## src/rtl/mac_dot_ctrl_if.sv

```systemverilog
// mac_dot_ctrl_if: job request, operand-beat and result handshake bundle for mac_dot_ctrl
interface mac_dot_ctrl_if #(parameter int LEN_W = 16) ();
    logic             start;
    logic [LEN_W-1:0] len;
    logic             in_valid;
    logic             in_ready;
    logic [15:0]      in_a;
    logic [15:0]      in_b;
    logic             res_valid;
    logic             res_ready;
    logic [31:0]      res_data;

    modport master (
        output start, len, in_valid, in_a, in_b, res_ready,
        input  in_ready, res_valid, res_data
    );

    modport slave (
        input  start, len, in_valid, in_a, in_b, res_ready,
        output in_ready, res_valid, res_data
    );
endinterface

```

## src/rtl/mac_dot_ctrl.sv

```systemverilog
// mac_dot_ctrl: sequences operand beats through an external 2-stage MAC cell and returns the dot product
module mac_dot_ctrl #(
    parameter int LEN_W = 16
) (
    input  logic                 clk,
    input  logic                 rst,
    mac_dot_ctrl_if.slave        bus,
    output logic [15:0]          mac_a,
    output logic [15:0]          mac_b,
    output logic [31:0]          mac_acc_in,
    input  logic [31:0]          mac_acc_out,
    output logic                 busy
);
    typedef enum logic [2:0] {IDLE, RUN, DRAIN1, DRAIN2, DONE} state_t;

    state_t           state_q, state_d;
    logic [LEN_W-1:0] cnt_q, cnt_d;
    logic             pend_q, pend_d;
    logic             first_flag_q, first_flag_d;
    logic [31:0]      res_data_q, res_data_d;
    logic             accept;

    // Beat acceptance and datapath steering; idle cycles feed zero products,
    // and the first product of a job overwrites whatever the accumulator held.
    always_comb begin
        accept     = (state_q == RUN) && bus.in_valid;
        mac_a      = accept ? bus.in_a : 16'd0;
        mac_b      = accept ? bus.in_b : 16'd0;
        mac_acc_in = first_flag_q ? 32'd0 : mac_acc_out;
        bus.in_ready  = state_q == RUN;
        bus.res_valid = state_q == DONE;
        bus.res_data  = res_data_q;
        busy          = state_q != IDLE;
    end

    // Next-state logic: two drain cycles cover the multiply and accumulate registers
    always_comb begin
        state_d      = state_q;
        cnt_d        = cnt_q;
        pend_d       = pend_q;
        first_flag_d = 1'b0;
        res_data_d   = res_data_q;
        case (state_q)
            IDLE: begin
                if (bus.start) begin
                    state_d    = (bus.len != '0) ? RUN : DONE;
                    cnt_d      = bus.len;
                    pend_d     = bus.len != '0;
                    res_data_d = 32'd0;
                end
            end
            RUN: begin
                if (accept) begin
                    cnt_d        = cnt_q - LEN_W'(1);
                    pend_d       = 1'b0;
                    first_flag_d = pend_q;
                    state_d      = (cnt_q == LEN_W'(1)) ? DRAIN1 : RUN;
                end
            end
            DRAIN1: state_d = DRAIN2;
            DRAIN2: begin
                state_d    = DONE;
                res_data_d = mac_acc_out;
            end
            DONE: state_d = bus.res_ready ? IDLE : DONE;
            default: state_d = IDLE;
        endcase
    end

    // State registers with asynchronous reset
    always_ff @(posedge clk or posedge rst) begin
        if (rst) begin
            state_q      <= IDLE;
            cnt_q        <= '0;
            pend_q       <= 1'b0;
            first_flag_q <= 1'b0;
            res_data_q   <= 32'd0;
        end else begin
            state_q      <= state_d;
            cnt_q        <= cnt_d;
            pend_q       <= pend_d;
            first_flag_q <= first_flag_d;
            res_data_q   <= res_data_d;
        end
    end
endmodule

```

## src/flat_wrapper.sv

```systemverilog
// flat-port wrapper written by rule: the top's interface ports become plain ports
module mac_dot_ctrl_flat 
#(
    parameter int LEN_W = 16
)
  (clk, rst, mac_a, mac_b, mac_acc_in, mac_acc_out, busy, bus_start, bus_len, bus_in_valid, bus_in_a, bus_in_b, bus_res_ready, bus_in_ready, bus_res_valid, bus_res_data);
  mac_dot_ctrl_if #(.LEN_W(LEN_W)) bus_i ();
  input  logic clk;
  input  logic rst;
  output logic [15:0] mac_a;
  output logic [15:0] mac_b;
  output logic [31:0] mac_acc_in;
  input  logic [31:0] mac_acc_out;
  output logic busy;
  input wire logic [$bits(bus_i.start)-1:0] bus_start;
  input wire logic [$bits(bus_i.len)-1:0] bus_len;
  input wire logic [$bits(bus_i.in_valid)-1:0] bus_in_valid;
  input wire logic [$bits(bus_i.in_a)-1:0] bus_in_a;
  input wire logic [$bits(bus_i.in_b)-1:0] bus_in_b;
  input wire logic [$bits(bus_i.res_ready)-1:0] bus_res_ready;
  output wire logic [$bits(bus_i.in_ready)-1:0] bus_in_ready;
  output wire logic [$bits(bus_i.res_valid)-1:0] bus_res_valid;
  output wire logic [$bits(bus_i.res_data)-1:0] bus_res_data;
  assign bus_i.start = bus_start;
  assign bus_i.len = bus_len;
  assign bus_i.in_valid = bus_in_valid;
  assign bus_i.in_a = bus_in_a;
  assign bus_i.in_b = bus_in_b;
  assign bus_i.res_ready = bus_res_ready;
  assign bus_in_ready = bus_i.in_ready;
  assign bus_res_valid = bus_i.res_valid;
  assign bus_res_data = bus_i.res_data;
  mac_dot_ctrl #(.LEN_W(LEN_W)) u_core (.clk(clk), .rst(rst), .bus(bus_i), .mac_a(mac_a), .mac_b(mac_b), .mac_acc_in(mac_acc_in), .mac_acc_out(mac_acc_out), .busy(busy));
endmodule
```

## config.mk

```make
export PLATFORM = asap7
export DESIGN_NAME = mac_dot_ctrl_flat
export DESIGN_NICKNAME = d
export VERILOG_FILES = /design/src/rtl/mac_dot_ctrl_if.sv /design/src/rtl/mac_dot_ctrl.sv /design/src/flat_wrapper.sv
export SDC_FILE = /design/constraint.sdc
export NUM_CORES = 1
export LEC_CHECK = 0
export BUFFER_PORTS_ARGS = -buffer_cell BUFx2_ASAP7_75t_R
export CORE_ASPECT_RATIO = 1.75
export CORE_MARGIN = 1
export CORE_UTILIZATION = 51
export CORNER = TC
export CTS_CLUSTER_DIAMETER = 40
export CTS_CLUSTER_SIZE = 30
export DETAILED_ROUTE_END_ITERATION = 12
export PLACE_DENSITY_LB_ADDON = 0.08
export SETUP_SLACK_MARGIN = 5.0
export SLEW_MARGIN = 20
export SYNTH_ARGS = -nofsm -noshare
export SYNTH_HDL_FRONTEND = slang
export SYNTH_SLANG_ARGS = --single-unit
```

## constraint.sdc

```tcl
# times in ps, capacitances in fF
create_clock -name clk -period 710 [get_ports clk]
set_input_delay 106.5 -clock clk [delete_from_list [all_inputs] [get_ports clk]]
set_output_delay 106.5 -clock clk [all_outputs]
set_load 2 [all_outputs]
```

# After elaboration in Yosys (flattened, before gate mapping)
# Cells that the tools add are included.
[classes] addsub=1 mul=0 div_mod_pow=0 n_lt_le_gt_ge=0 eq_ne=7 n_shift=0 muxes=19 bitwise_logic=0 n_reduce_logical=9
[op_table] operator="$mux 16" count=4
[op_table] operator="$mux 32" count=2
[op_table] operator="$pmux 32 s2" count=1
[op_table] operator="$pmux 16 s2" count=1
[op_table] operator="$eq 16x1->1 const B" count=1
[op_table] operator="$reduce_bool 16->1" count=1
[op_table] operator="$sub 16x1->16 const B" count=1
[op_table] operator="$pmux 3 s5" count=1
[op_table] operator="$mux 3" count=4
[op_table] operator="$eq 3x2->1 const B" count=2
[op_table] operator="$mux 1" count=4
[op_table] operator="$reduce_and 2->1" count=2
[op_table] operator="$reduce_bool 2->1" count=2
[op_table] operator="$eq 3x1->1 const B" count=1
[op_table] operator="$eq 3x3->1 const B" count=1
[op_table] operator="$logic_not 3->1" count=1
[op_table] operator="$reduce_and 3->1" count=1
[op_table] operator="$reduce_bool 3->1" count=1
[op_table] operator="$mux 2" count=1
[op_table] operator="$ne 2x1->1 const B" count=1
[op_table] operator="$ne 2x2->1 const B" count=1
[op_table] operator="$pmux 1 s2" count=1
[op_table] operator="$logic_and 1x1->1" count=1
[totals] ff_bits=53 latchBits=0 mem_bits_rw=0 rom_bits=0 input_bits=85 out_inout_bits=99 elab_cells=41 memories=0

# Depth between registers and ports, before layout
# Gate-level depths: netlist (run 1).
[depth] depth_word=4 mapped_depth=8 ltp_nobuf=6

# Worst setup path after synthesis (run 1)
# Ideal clock, no wire load.
[synth_path] path_type="register -> output" startpoint="register u_core.state_q[0]" endpoint="output port mac_b[10]" arrival_time_ps=214.7 required_ps=603.5 setup_slack_ps=388.8 stages_incl_launch_ff=6 path_buffers=2 cell_sequence="DFFASRHQNx1 > OR2x6 > INVx4 > BUFx4f > BUFx2 > AND3x1"
[synth_via] elab_chain_cells=3
[synth_rtl] element="start, declared" line_no="mac_dot_ctrl.sv:16" source="state_t state_q, state_d;"
[synth_rtl] element="start signal, assigned" line_no="mac_dot_ctrl.sv:79" source="state_q <= state_d;"
[synth_rtl] element="$eq 3x1->1" line_no="mac_dot_ctrl.sv:26" source="accept = (state_q == RUN) && bus.in_valid;"
[synth_rtl] element="$logic_and 1x1->1" line_no="mac_dot_ctrl.sv:26"
[synth_rtl] element="$mux 16" line_no="mac_dot_ctrl.sv:28" source="mac_b = accept ? bus.in_b : 16'd0;"
[synth_rtl] element="end, declared" line_no="flat_wrapper.sv:11" source="output logic [15:0] mac_b;"
# Every way passes these cells.

# Worst setup path after layout (run 1)
[layout_path] startpoint="register u_core.state_q[1]" endpoint="output port mac_b[8]"
# Same word-level chain as after synthesis.

==> run_results.csv, run 1 <==
group,metric,value,unit
die,start_util,52.22,%
setup_path,critPathCaptureType,"output port",
clocking,htreeDepth,2,
synth,yosys-top-cells-area,"DFFASRHQNx1 (43%), AO32x1 (9.1%), AND3x1 (8.1%)",
routing,antenna_left,0,
synth,yosysSeqAreaShare,43.46,%
clocking,clockRootBuffer,"BUFx4",
synth,synth_compound_area_share,22.74,%
cells_and_area,multi_input_comb_area,21.37,um2
setup_path,cp-start-kind,"register",
cells_and_area,regArea,20.09,um2
power,ir_drop,0.9214,mV
routing,drtIter0Drc,129,
power,pwr_density_cell,2626,mW/mm2
timing,slew_violations,0,
routing,wl_m3,626,um
die,chipWidth,9.197,um
setup_path,cp.arrival,359,ps
routing,route.detailed.drc,0,
die,core,88.53,um2
cells_and_area,postLayoutCellArea,63.13,um2
routing,route.m4.wl,133,um
timing,finalHoldViolCount,0,
global_routing,grt-ovfl-total,0,
synth,async_flop_share,100.0,%
synth,synth_comb_area_leader,"simple AND/OR/NAND/NOR gates",
synth,synthFlopType,"DFFASRHQNx1",
cells_and_area,area_growth,36.55,%
routing,drt-total-wl,1234,um
synth,synth_area_per_cell,0.1397,um2
clocking,cts_setup_buffers,0,
power,p_leak,49.71,nW
synth,ys_types,42,
clocking,clk_pin_slew,29,ps
timing,period_share,65.56,%
global_routing,grt_usage,11.05,%
cells_and_area,fin_nets,632,
timing,skew,4.011,ps
routing,drt_pass1_iterations,3,
synth,yosys-top-cells-count,"DFFASRHQNx1 (53), AND3x1 (43), AND2x2 (41), INVx1 (41), AO32x1 (36)",
routing,drt-m2-wl,377,um
synth,synth_cells,331,
routing,avgViaCountPerCell,6.530,
hold_path,min_path_type,"primary input to asynchronous set/reset pin",
die,die_height,14.60,um
die,io-pin-count,184,
place,place.gp.congestion,0.5863,
synth,synth-xor-area-share,0,%
status,outcome,"complete, no violations",
synth,yosys.area_share.adder,0,%
routing,highest_layer,"M5",
clocking,numCtsBuffers,5,
place,dp_cells,630,
synth,synth_top_area_share,43.46,%
routing,via_count,4179,
timing,setup_viol,0,
global_routing,grt_max_degree,54,
cells_and_area,layout-drive-gt1-share,48.72,%
die,dieArea,134.2,um2
synth,synth_warnings,1,
setup_path,path_class,"register to output port",
clocking,cts_sinks,53,
synth,yosys.area_share.simple,23.49,%
die,rows,46,
place,placed_area,61.85,um2
job,max_cap_violations,0,
cells_and_area,antenna_cells,0,
timing,period_needed,465.5,ps
clocking,postCtsResizedCells,0,
cells_and_area,fillers,506,
synth,ys_ff_latch,53,
synth,yosysMostFrequentCell,"DFFASRHQNx1",
timing,tightest_slew,195.4,ps
setup_path,worst-endpoint-required,604,ps
cells_and_area,fin_cells,640,
place,io_buffers,183,
setup_path,critical_path.max_fanout,47,
power,total_power,0.1658,mW
timing,fmax,2148,MHz
clocking,clockBufferDepth,2,
place,dp_hpwl,973.7,um
clocking,cts_tree,"built",
clocking,cts_hold_buf,0,
timing,relSlewSlack,38.93,%
synth,syn_area,46.23,um2
synth,synth_top_cell_by_area,"DFFASRHQNx1",
routing,wl_per_cell,1.928,um
timing,fin_setup_tns,0,ps
clocking,clk_latency,60,ps
timing,rsz0062_at_grt,"no",
global_routing,grt_pass1_vias,3861,
global_routing,grt_pass1_wl,1915,um
[metal layers]
| metal | track usage (%) | vias up |
|---|---|---|
| M2 | 21.83 | 2165 |
| M4 | 4.440 | 118 |
| M7 | 0 | - |
| M3 | 22.57 | 343 |
| M5 | 5.427 | 0 |
| M1 | - | 1553 |
| M6 | 0 | 0 |
[power by group]
| part | internal (mW) | leakage (nW) | switching (mW) |
|---|---|---|---|
| sequential | 0.0646 | 8.23 | 0.00782 |
| combinational | 0.0264 | 40.6 | 0.0227 |
| clock | 0.0156 | 0.870 | 0.0286 |
[flip-flops by register name (all words and copies together), names as in the netlist]
| register | count |
|---|---|
| u_core.pend_q | 1 |
| u_core.cnt_q | 16 |
| u_core.first_flag_q | 1 |
| u_core.bus.res_data | 32 |
| u_core.state_q | 3 |
[critical path, cell delays in order, from the launching register on]
cell and delay, ps:
DFFASRHQNx1 106, NAND2x2 29, OR2x6 42, INVx4 37, AND3x1 36, BUFx2 23
[path summary, 6_finish.rpt]
check | from | to | slack (ps) | cells after the start
worst max register to register | u_core.state_q[1]$_DFFE_PP0P_ | u_core.bus.res_data[10]$_DFFE_PP0P_ | 288 | 4
worst min register to register | u_core.pend_q$_DFFE_PP0P_ | u_core.pend_q$_DFFE_PP0P_ | 56 | 1
min in group clk | u_core.pend_q$_DFFE_PP0P_ | u_core.pend_q$_DFFE_PP0P_ | 56 | 1
max in group asynchronous | rst | u_core.pend_q$_DFFE_PP0P_ | 560 | 4
worst max-delay path | u_core.state_q[1]$_DFFE_PP0P_ | mac_b[8] | 244 | 5
worst min-delay path | rst | u_core.bus.res_data[14]$_DFFE_PP0P_ | 54 | 2
[final cells by class]
type / count / share of cell area [%]
Multi-Input combinational cell: 205 / 33.86
Sequential cell: 53 / 31.82
Timing Repair Buffer: 186 / 22.10
Tap cell: 92 / 4.249
Tie cell: 53 / 3.672
Inverter: 43 / 3.095
Clock buffer: 6 / 0.9238
Clock inverter: 2 / 0.2771
[through the flow]
stage | utilization [%] | setup WS (ps) | hold slack, ps
5_1_grt | 71.31 | 236.8 | 53.39
2_1_floorplan | - | 388.8 | 53.96
4_1_cts | 70.72 | 253.6 | 55.74
3_5_place_dp | 69.86 | 289.0 | 56.49
6_report | 71.31 | 244.5 | 54.15
3_3_place_gp | 69.86 | 298.2 | 56.43
[cells by family after synthesis]
kind of cell           Yosys count
AND/OR/NAND/NOR                115
other                            1
flip-flops                      53
buffers and inverters           72
AO/OA/AOI/OAI                   90
[cells in the final DEF (no fill, tap or decap), types with 2 or more instances in the layout]
| cell type | n |
|---|---|
| BUFx2 | 184 |
| OR4x1 | 2 |
| AND2x2 | 41 |
| INVx2 | 2 |
| AO21x1 | 13 |
| OR5x1 | 2 |
| AND4x1 | 4 |
| AND3x1 | 43 |
| INVx1 | 40 |
| BUFx4 | 5 |
| NAND2x1 | 3 |
| AO32x1 | 36 |
| TIEHIx1 | 53 |
| DFFASRHQNx1 | 53 |
| INVx4 | 3 |
| OA211x2 | 4 |
| OA21x2 | 5 |
| OAI22x1 | 5 |
| AND4x2 | 2 |
| NOR2x1 | 6 |
| AO21x2 | 6 |
| AO22x1 | 2 |
| AOI21x1 | 11 |
| AO22x2 | 3 |
| OR3x1 | 3 |
Note: power is estimated with default switching activity, not from simulation.
==> run 2, diff against run 1 <==
- ABC_AREA: default -> 1
- CORE_UTILIZATION: 51 -> 48
- clock period: 710 -> 480 ps (I/O delays scaled with it)
==> run_results.csv, run 2 <==
group,metric,value,unit
cells_and_area,area_growth,37.87,%
cells_and_area,fin_nets,675,
power,pwr_density_cell,7917,mW/mm2
setup_path,cp.arrival,314,ps
synth,ys_types,30,
timing,fin_setup_tns,0,ps
global_routing,grtUsagem2,18.41,%
timing,rsz0062_at_grt,"no",
cells_and_area,layout.cells.most_common,"BUFx2",
clocking,cts_tree,"built",
die,dieArea,146.6,um2
routing,drt-m2-wl,355,um
clocking,clockRootBuffer,"BUFx4",
global_routing,m4_usage,4.109,%
timing,period_share,80.38,%
synth,yosys-top-cells-count,"INVx1 (58), DFFASRHQNx1 (53), AND2x2 (40), AND3x1 (34)",
place,dp_cells,677,
routing,avgViaCountPerCell,6.010,
clocking,htreeDepth,2,
synth,synth_top_cell_by_area,"DFFASRHQNx1",
cells_and_area,final_cell_mix,"BUFx2 (184), INVx1 (57), DFFASRHQNx1 (53), TIEHIx1 (53), AND2x2 (40)",
timing,worst_slack,94.19,ps
place,io_buffers,183,
clocking,cts_sinks,53,
clocking,cts_hold_buf,0,
routing,drt-total-wl,1259,um
setup_path,critical_path.max_fanout,60,
routing,antenna_left,0,
routing,drtIter0Drc,70,
global_routing,grt_max_degree,61,
routing,route.m4.wl,128,um
power,total_power,0.5282,mW
cells_and_area,postLayoutCellArea,66.72,um2
global_routing,grt_usage,10.47,%
cells_and_area,fin_cells,687,
synth,yosys-top-cells-area,"DFFASRHQNx1 (42%), AO22x2 (9.0%), AND2x2 (7.2%)",
routing,via_count,4129,
setup_path,path_class,"register to output port",
synth,syn_area,48.39,um2
power,ir_drop,3.161,mV
die,chipWidth,9.590,um
die,core,97.98,um2
place,place.gp.congestion,0.5680,
timing,tightest_slew,190.9,ps
synth,ys_ff_latch,53,
clocking,numCtsBuffers,5,
setup_path,worst-endpoint-required,408,ps
synth,synth_warnings,1,
die,io-pin-count,184,
global_routing,grt_pass1_vias,3951,
timing,setup_viol,0,
die,die_height,15.28,um
clocking,cts_setup_buffers,0,
timing,fmax,2592,MHz
synth,yosysSeqAreaShare,41.52,%
clocking,clk_latency,59,ps
timing,finalHoldViolCount,0,
power,p_leak,49.08,nW
clocking,postCtsResizedCells,0,
cells_and_area,largest_reg_flops,32,
setup_path,cp-start-kind,"register",
global_routing,grt-busiest-layer,"M3",
clocking,clockBufferDepth,2,
hold_path,min_path_type,"primary input to asynchronous set/reset pin",
place,placed_area,65.32,um2
routing,drt_pass1_iterations,4,
timing,slew_violations,0,
synth,synth_cells,364,
timing,skew,4.470,ps
setup_path,critPathCaptureType,"output port",
timing,period_needed,385.8,ps
place,dp_hpwl,1028,um
global_routing,grt_pass1_wl,1912,um
global_routing,m3_usage,23.65,%
routing,route.detailed.drc,0,
job,max_cap_violations,0,
clocking,clk_pin_slew,30,ps
place,pre_cts_ws,128.5,ps
status,outcome,"complete, no violations",
cells_and_area,antenna_cells,0,
global_routing,grt-ovfl-total,0,
synth,async_flop_share,100.0,%
synth,synth_area_per_cell,0.1329,um2
routing,wl_per_cell,1.833,um
synth,yosysMostFrequentCell,"INVx1",
die,start_util,49.39,%
cells_and_area,layout-drive-gt1-share,47.88,%
die,rows,48,
synth,synthFlopType,"DFFASRHQNx1",
synth,synth_top_area_share,41.52,%
timing,relSlewSlack,40.34,%
routing,wl_m3,666,um
-- run 2: cell types whose count changed in the layout (fill, tap and decap cells not counted), moves of 4 or more --
cell,delta
OA211x2,-4
AO22x2,+27
AO21x1,-4
AO32x1,-36
NOR2x1,+21
AO21x2,-5
OAI21x1,+19
AND3x1,-9
INVx1,+17
NAND2x1,+27
AND4x1,-4
-- run 2: kinds of logic after synthesis --
group / share of synthesized area [%]
buf+inv: 9.159
other cells: 0.09039
simple gates: 27.75
compound gates: 21.48
flops: 41.52
-- run 2: cell type report --
type / count / area, um2
multi-input cells: 230 / 23.82
repair buffers: 188 / 14.30
inverters: 59 / 2.624
tie cells: 53 / 2.318
flip-flops and latches: 53 / 20.09
well taps: 96 / 2.799
clock inverters: 2 / 0.1750
clock buffers: 6 / 0.5832
fillers: 609 / 31.26
-- run 2: path summary, 6_finish.rpt --
kind                                                     from                                   to  slack [ps]  depth (start not counted)
worst max-delay path            u_core.state_q[1]$_DFFE_PP0P_                            mac_b[11]          94                          5
worst min-delay path                                      rst  u_core.bus.res_data[15]$_DFFE_PP0P_          11                          2
worst max register to register  u_core.state_q[1]$_DFFE_PP0P_          u_core.cnt_q[8]$_DFFE_PP0P_         124                          7
worst min register to register      u_core.pend_q$_DFFE_PP0P_            u_core.pend_q$_DFFE_PP0P_          60                          1
max in group asynchronous                                 rst  u_core.bus.res_data[26]$_DFFE_PP0P_         384                          4
min in group clk                              mac_acc_out[21]  u_core.bus.res_data[21]$_DFFE_PP0P_          32                          2
-- run 2: stage by stage --
step,hold slack [ps],utilization (%)
2_1_floorplan,57.17,-
3_3_place_gp,59.16,66.67
3_5_place_dp,60.92,66.67
4_1_cts,29.64,67.44
5_1_grt,8.219,68.10
6_report,10.72,68.10
-- run 2: routing by layer --
layer | vias up | share of wire [%]
M7 | - | 0
M6 | 0 | 0
M5 | 0 | 8.7
M4 | 120 | 10
M3 | 305 | 53
M2 | 2127 | 28
M1 | 1577 | -
-- run 2: power breakdown --
group	leakage (nW)	internal (mW)	switching (mW)
Combinational	40.1	0.129	0.179
Sequential	8.11	0.127	0.0284
Clock	0.870	0.0233	0.0415
Total	49.1	0.279	0.249
-- run 2: worst max-delay path: stages, from the launching register on --
cell and delay [ps]:
DFFASRHQNx1 87, NAND2x2 32, NOR2x2 14, BUFx6f 36, AND3x1 34, BUFx2 23
==> run 3, diff against run 2 <==
- CORE_UTILIZATION: 48 -> 44
- clock period: 480 -> 320 ps (I/O delays scaled with it)
==> run_results.csv, run 3 (same netlist as run 2, synthesis figures left out) <==
group,metric,value,unit
status,outcome,"complete, no violations",
global_routing,grt_pass1_vias,3931,
timing,fin_hold_ws,6.205,ps
die,dieArea,157.6,um2
place,dp_hpwl,994,um
die,start_util,44.57,%
timing,fin_setup_tns,0,ps
global_routing,grt-ovfl-total,0,
clocking,numCtsBuffers,5,
cells_and_area,postLayoutCellArea,68.22,um2
global_routing,grt_usage,9.445,%
clocking,cts_sinks,53,
job,max_cap_violations,0,
clocking,clk_latency,60,ps
die,die_height,15.87,um
place,io_buffers,183,
timing,period_needed,308.8,ps
global_routing,grt_max_degree,54,
timing,relSlewSlack,65.02,%
setup_path,cp.arrival,261,ps
routing,route.detailed.drc,0,
setup_path,critPathCaptureType,"output port",
cells_and_area,layout-drive-gt1-share,48.92,%
routing,avgViaCountPerCell,5.878,
timing,skew,4.267,ps
die,chipWidth,9.927,um
hold_path,min_path_type,"primary input to register",
cells_and_area,fin_cells,705,
clocking,htreeDepth,2,
timing,rsz0062_at_grt,"no",
cells_and_area,fin_nets,687,
setup_path,cpMaxStageDelayCell,"DFFASRHQNx1",
clocking,clockRootBuffer,"BUFx4",
routing,wl_per_cell,1.806,um
cells_and_area,final_cell_mix,"BUFx2 (185), INVx1 (57), DFFASRHQNx1 (53), TIEHIx1 (53), AND2x2 (40)",
place,pre_cts_ws,36.19,ps
routing,antenna_left,0,
setup_path,slowest_delay,75,ps
timing,setup_viol,0,
timing,period_share,96.51,%
cells_and_area,largest_reg_flops,32,
routing,drt_pass1_iterations,3,
setup_path,path_class,"register to output port",
global_routing,grt_pass1_wl,1906,um
routing,drt-total-wl,1273,um
power,p_leak,51.30,nW
cells_and_area,area_growth,40.98,%
routing,drtIter0Drc,55,
die,core,108.6,um2
place,dp_cells,687,
cells_and_area,layout.cells.most_common,"BUFx2",
die,io-pin-count,184,
clocking,clockBufferDepth,2,
cells_and_area,antenna_cells,0,
timing,tightest_slew,111.9,ps
timing,finalHoldViolCount,0,
place,place.gp.congestion,0.5483,
place,placed_area,65.90,um2
power,pwr_density_cell,12100,mW/mm2
clocking,clk_pin_slew,30,ps
setup_path,path_cells,"NAND2x2, NOR2x2, BUFx16f, AND3x1, BUFx2",
setup_path,critical_path.max_fanout,22,
die,rows,51,
setup_path,cp-start-kind,"register",
setup_path,worst-endpoint-required,272,ps
power,ir_drop,3.031,mV
setup_path,path_buf_inv,2,
timing,slew_violations,0,
cells_and_area,fillers,617,
clocking,cts_tree,"built",
routing,via_count,4144,
timing,fmax,3238,MHz
setup_path,critical-path-top-delay-family,"flip-flops",
timing,worst_slack,11.17,ps
-- run 3: cell types whose count changed in the layout (fill, tap and decap cells not counted), sizes merged --
cell  previous run  this run
BUF            194       206
-- run 3: timing repair --
item,4_1_cts,5_1_grt
hold buffers,0,1
setup buffers,4,2
resized for setup,2,2
cloned,0,1
endpoints found under the hold margin,0,7
setup endpoints to repair,33,33
pin swaps,1,2
-- run 3: worst register-to-register path: stages (launching register included) --
cell and delay [ps]:
DFFASRHQNx1 73, NAND2x2 18, BUFx3 21, BUFx3 19
OR3x2 41, NAND2x2 28, BUFx6f 30, OA21x2 28
OAI21x1 13, NAND2x1 12
-- run 3: final timing paths --
| path | startpoint | endpoint | slack (ps) | cells after the start |
|---|---|---|---|---|
| setup / recovery | u_core.state_q[1]$_DFFE_PP0P_ | mac_b[2] | 11 | 5 |
| hold / removal | mac_acc_out[17] | u_core.bus.res_data[17]$_DFFE_PP0P_ | 6 | 2 |
| setup reg to reg | u_core.state_q[2]$_DFFE_PP0P_ | u_core.cnt_q[1]$_DFFE_PP0P_ | 21 | 9 |
| hold reg to reg | u_core.cnt_q[5]$_DFFE_PP0P_ | u_core.cnt_q[5]$_DFFE_PP0P_ | 58 | 1 |
| max in group asynchronous | rst | u_core.bus.res_data[21]$_DFFE_PP0P_ | 225 | 5 |
| min in group asynchronous | rst | u_core.cnt_q[4]$_DFFE_PP0P_ | 6 | 3 |
-- run 3: power by group --
part           total (mW)  switching (mW)  internal (mW)
Sequential          0.223          0.0332          0.190
Clock              0.0986          0.0639         0.0347
Combinational       0.504           0.286          0.218
Total               0.826           0.383          0.443
-- run 3: final cells by class --
| cell class | count | area (um2) | share of cell area (%) |
|---|---|---|---|
| clock inverters | 2 | 0.1750 | 0.2565 |
| repair buffers | 200 | 15.63 | 22.91 |
| multi-input cells | 230 | 23.82 | 34.92 |
| flip-flops and latches | 53 | 20.09 | 29.45 |
| clock buffers | 6 | 0.5832 | 0.8549 |
| tie cells | 53 | 2.318 | 3.398 |
| well taps | 102 | 2.974 | 4.360 |
| inverters | 59 | 2.624 | 3.847 |
-- run 3: per-stage QoR --
step | utilization, % | total power, mW
after floorplan | - | 0.6167
after global placement | 60.70 | 0.7050
after detailed placement | 60.70 | 0.7095
after CTS | 61.83 | 0.8144
after global routing | 62.84 | 0.8588
final | 62.84 | 0.8257
-- run 3: layer usage --
| layer | vias to the layer above | routed length (um) | global-route usage, % |
|---|---|---|---|
| M3 | 286 | 645 | 20.78 |
| M6 | 0 | 0 | 0 |
| M1 | 1601 | - | - |
| M4 | 130 | 111 | 3.125 |
| M2 | 2127 | 384 | 17.39 |
| M7 | - | 0 | 0 |
| M5 | 0 | 131 | 4.710 |
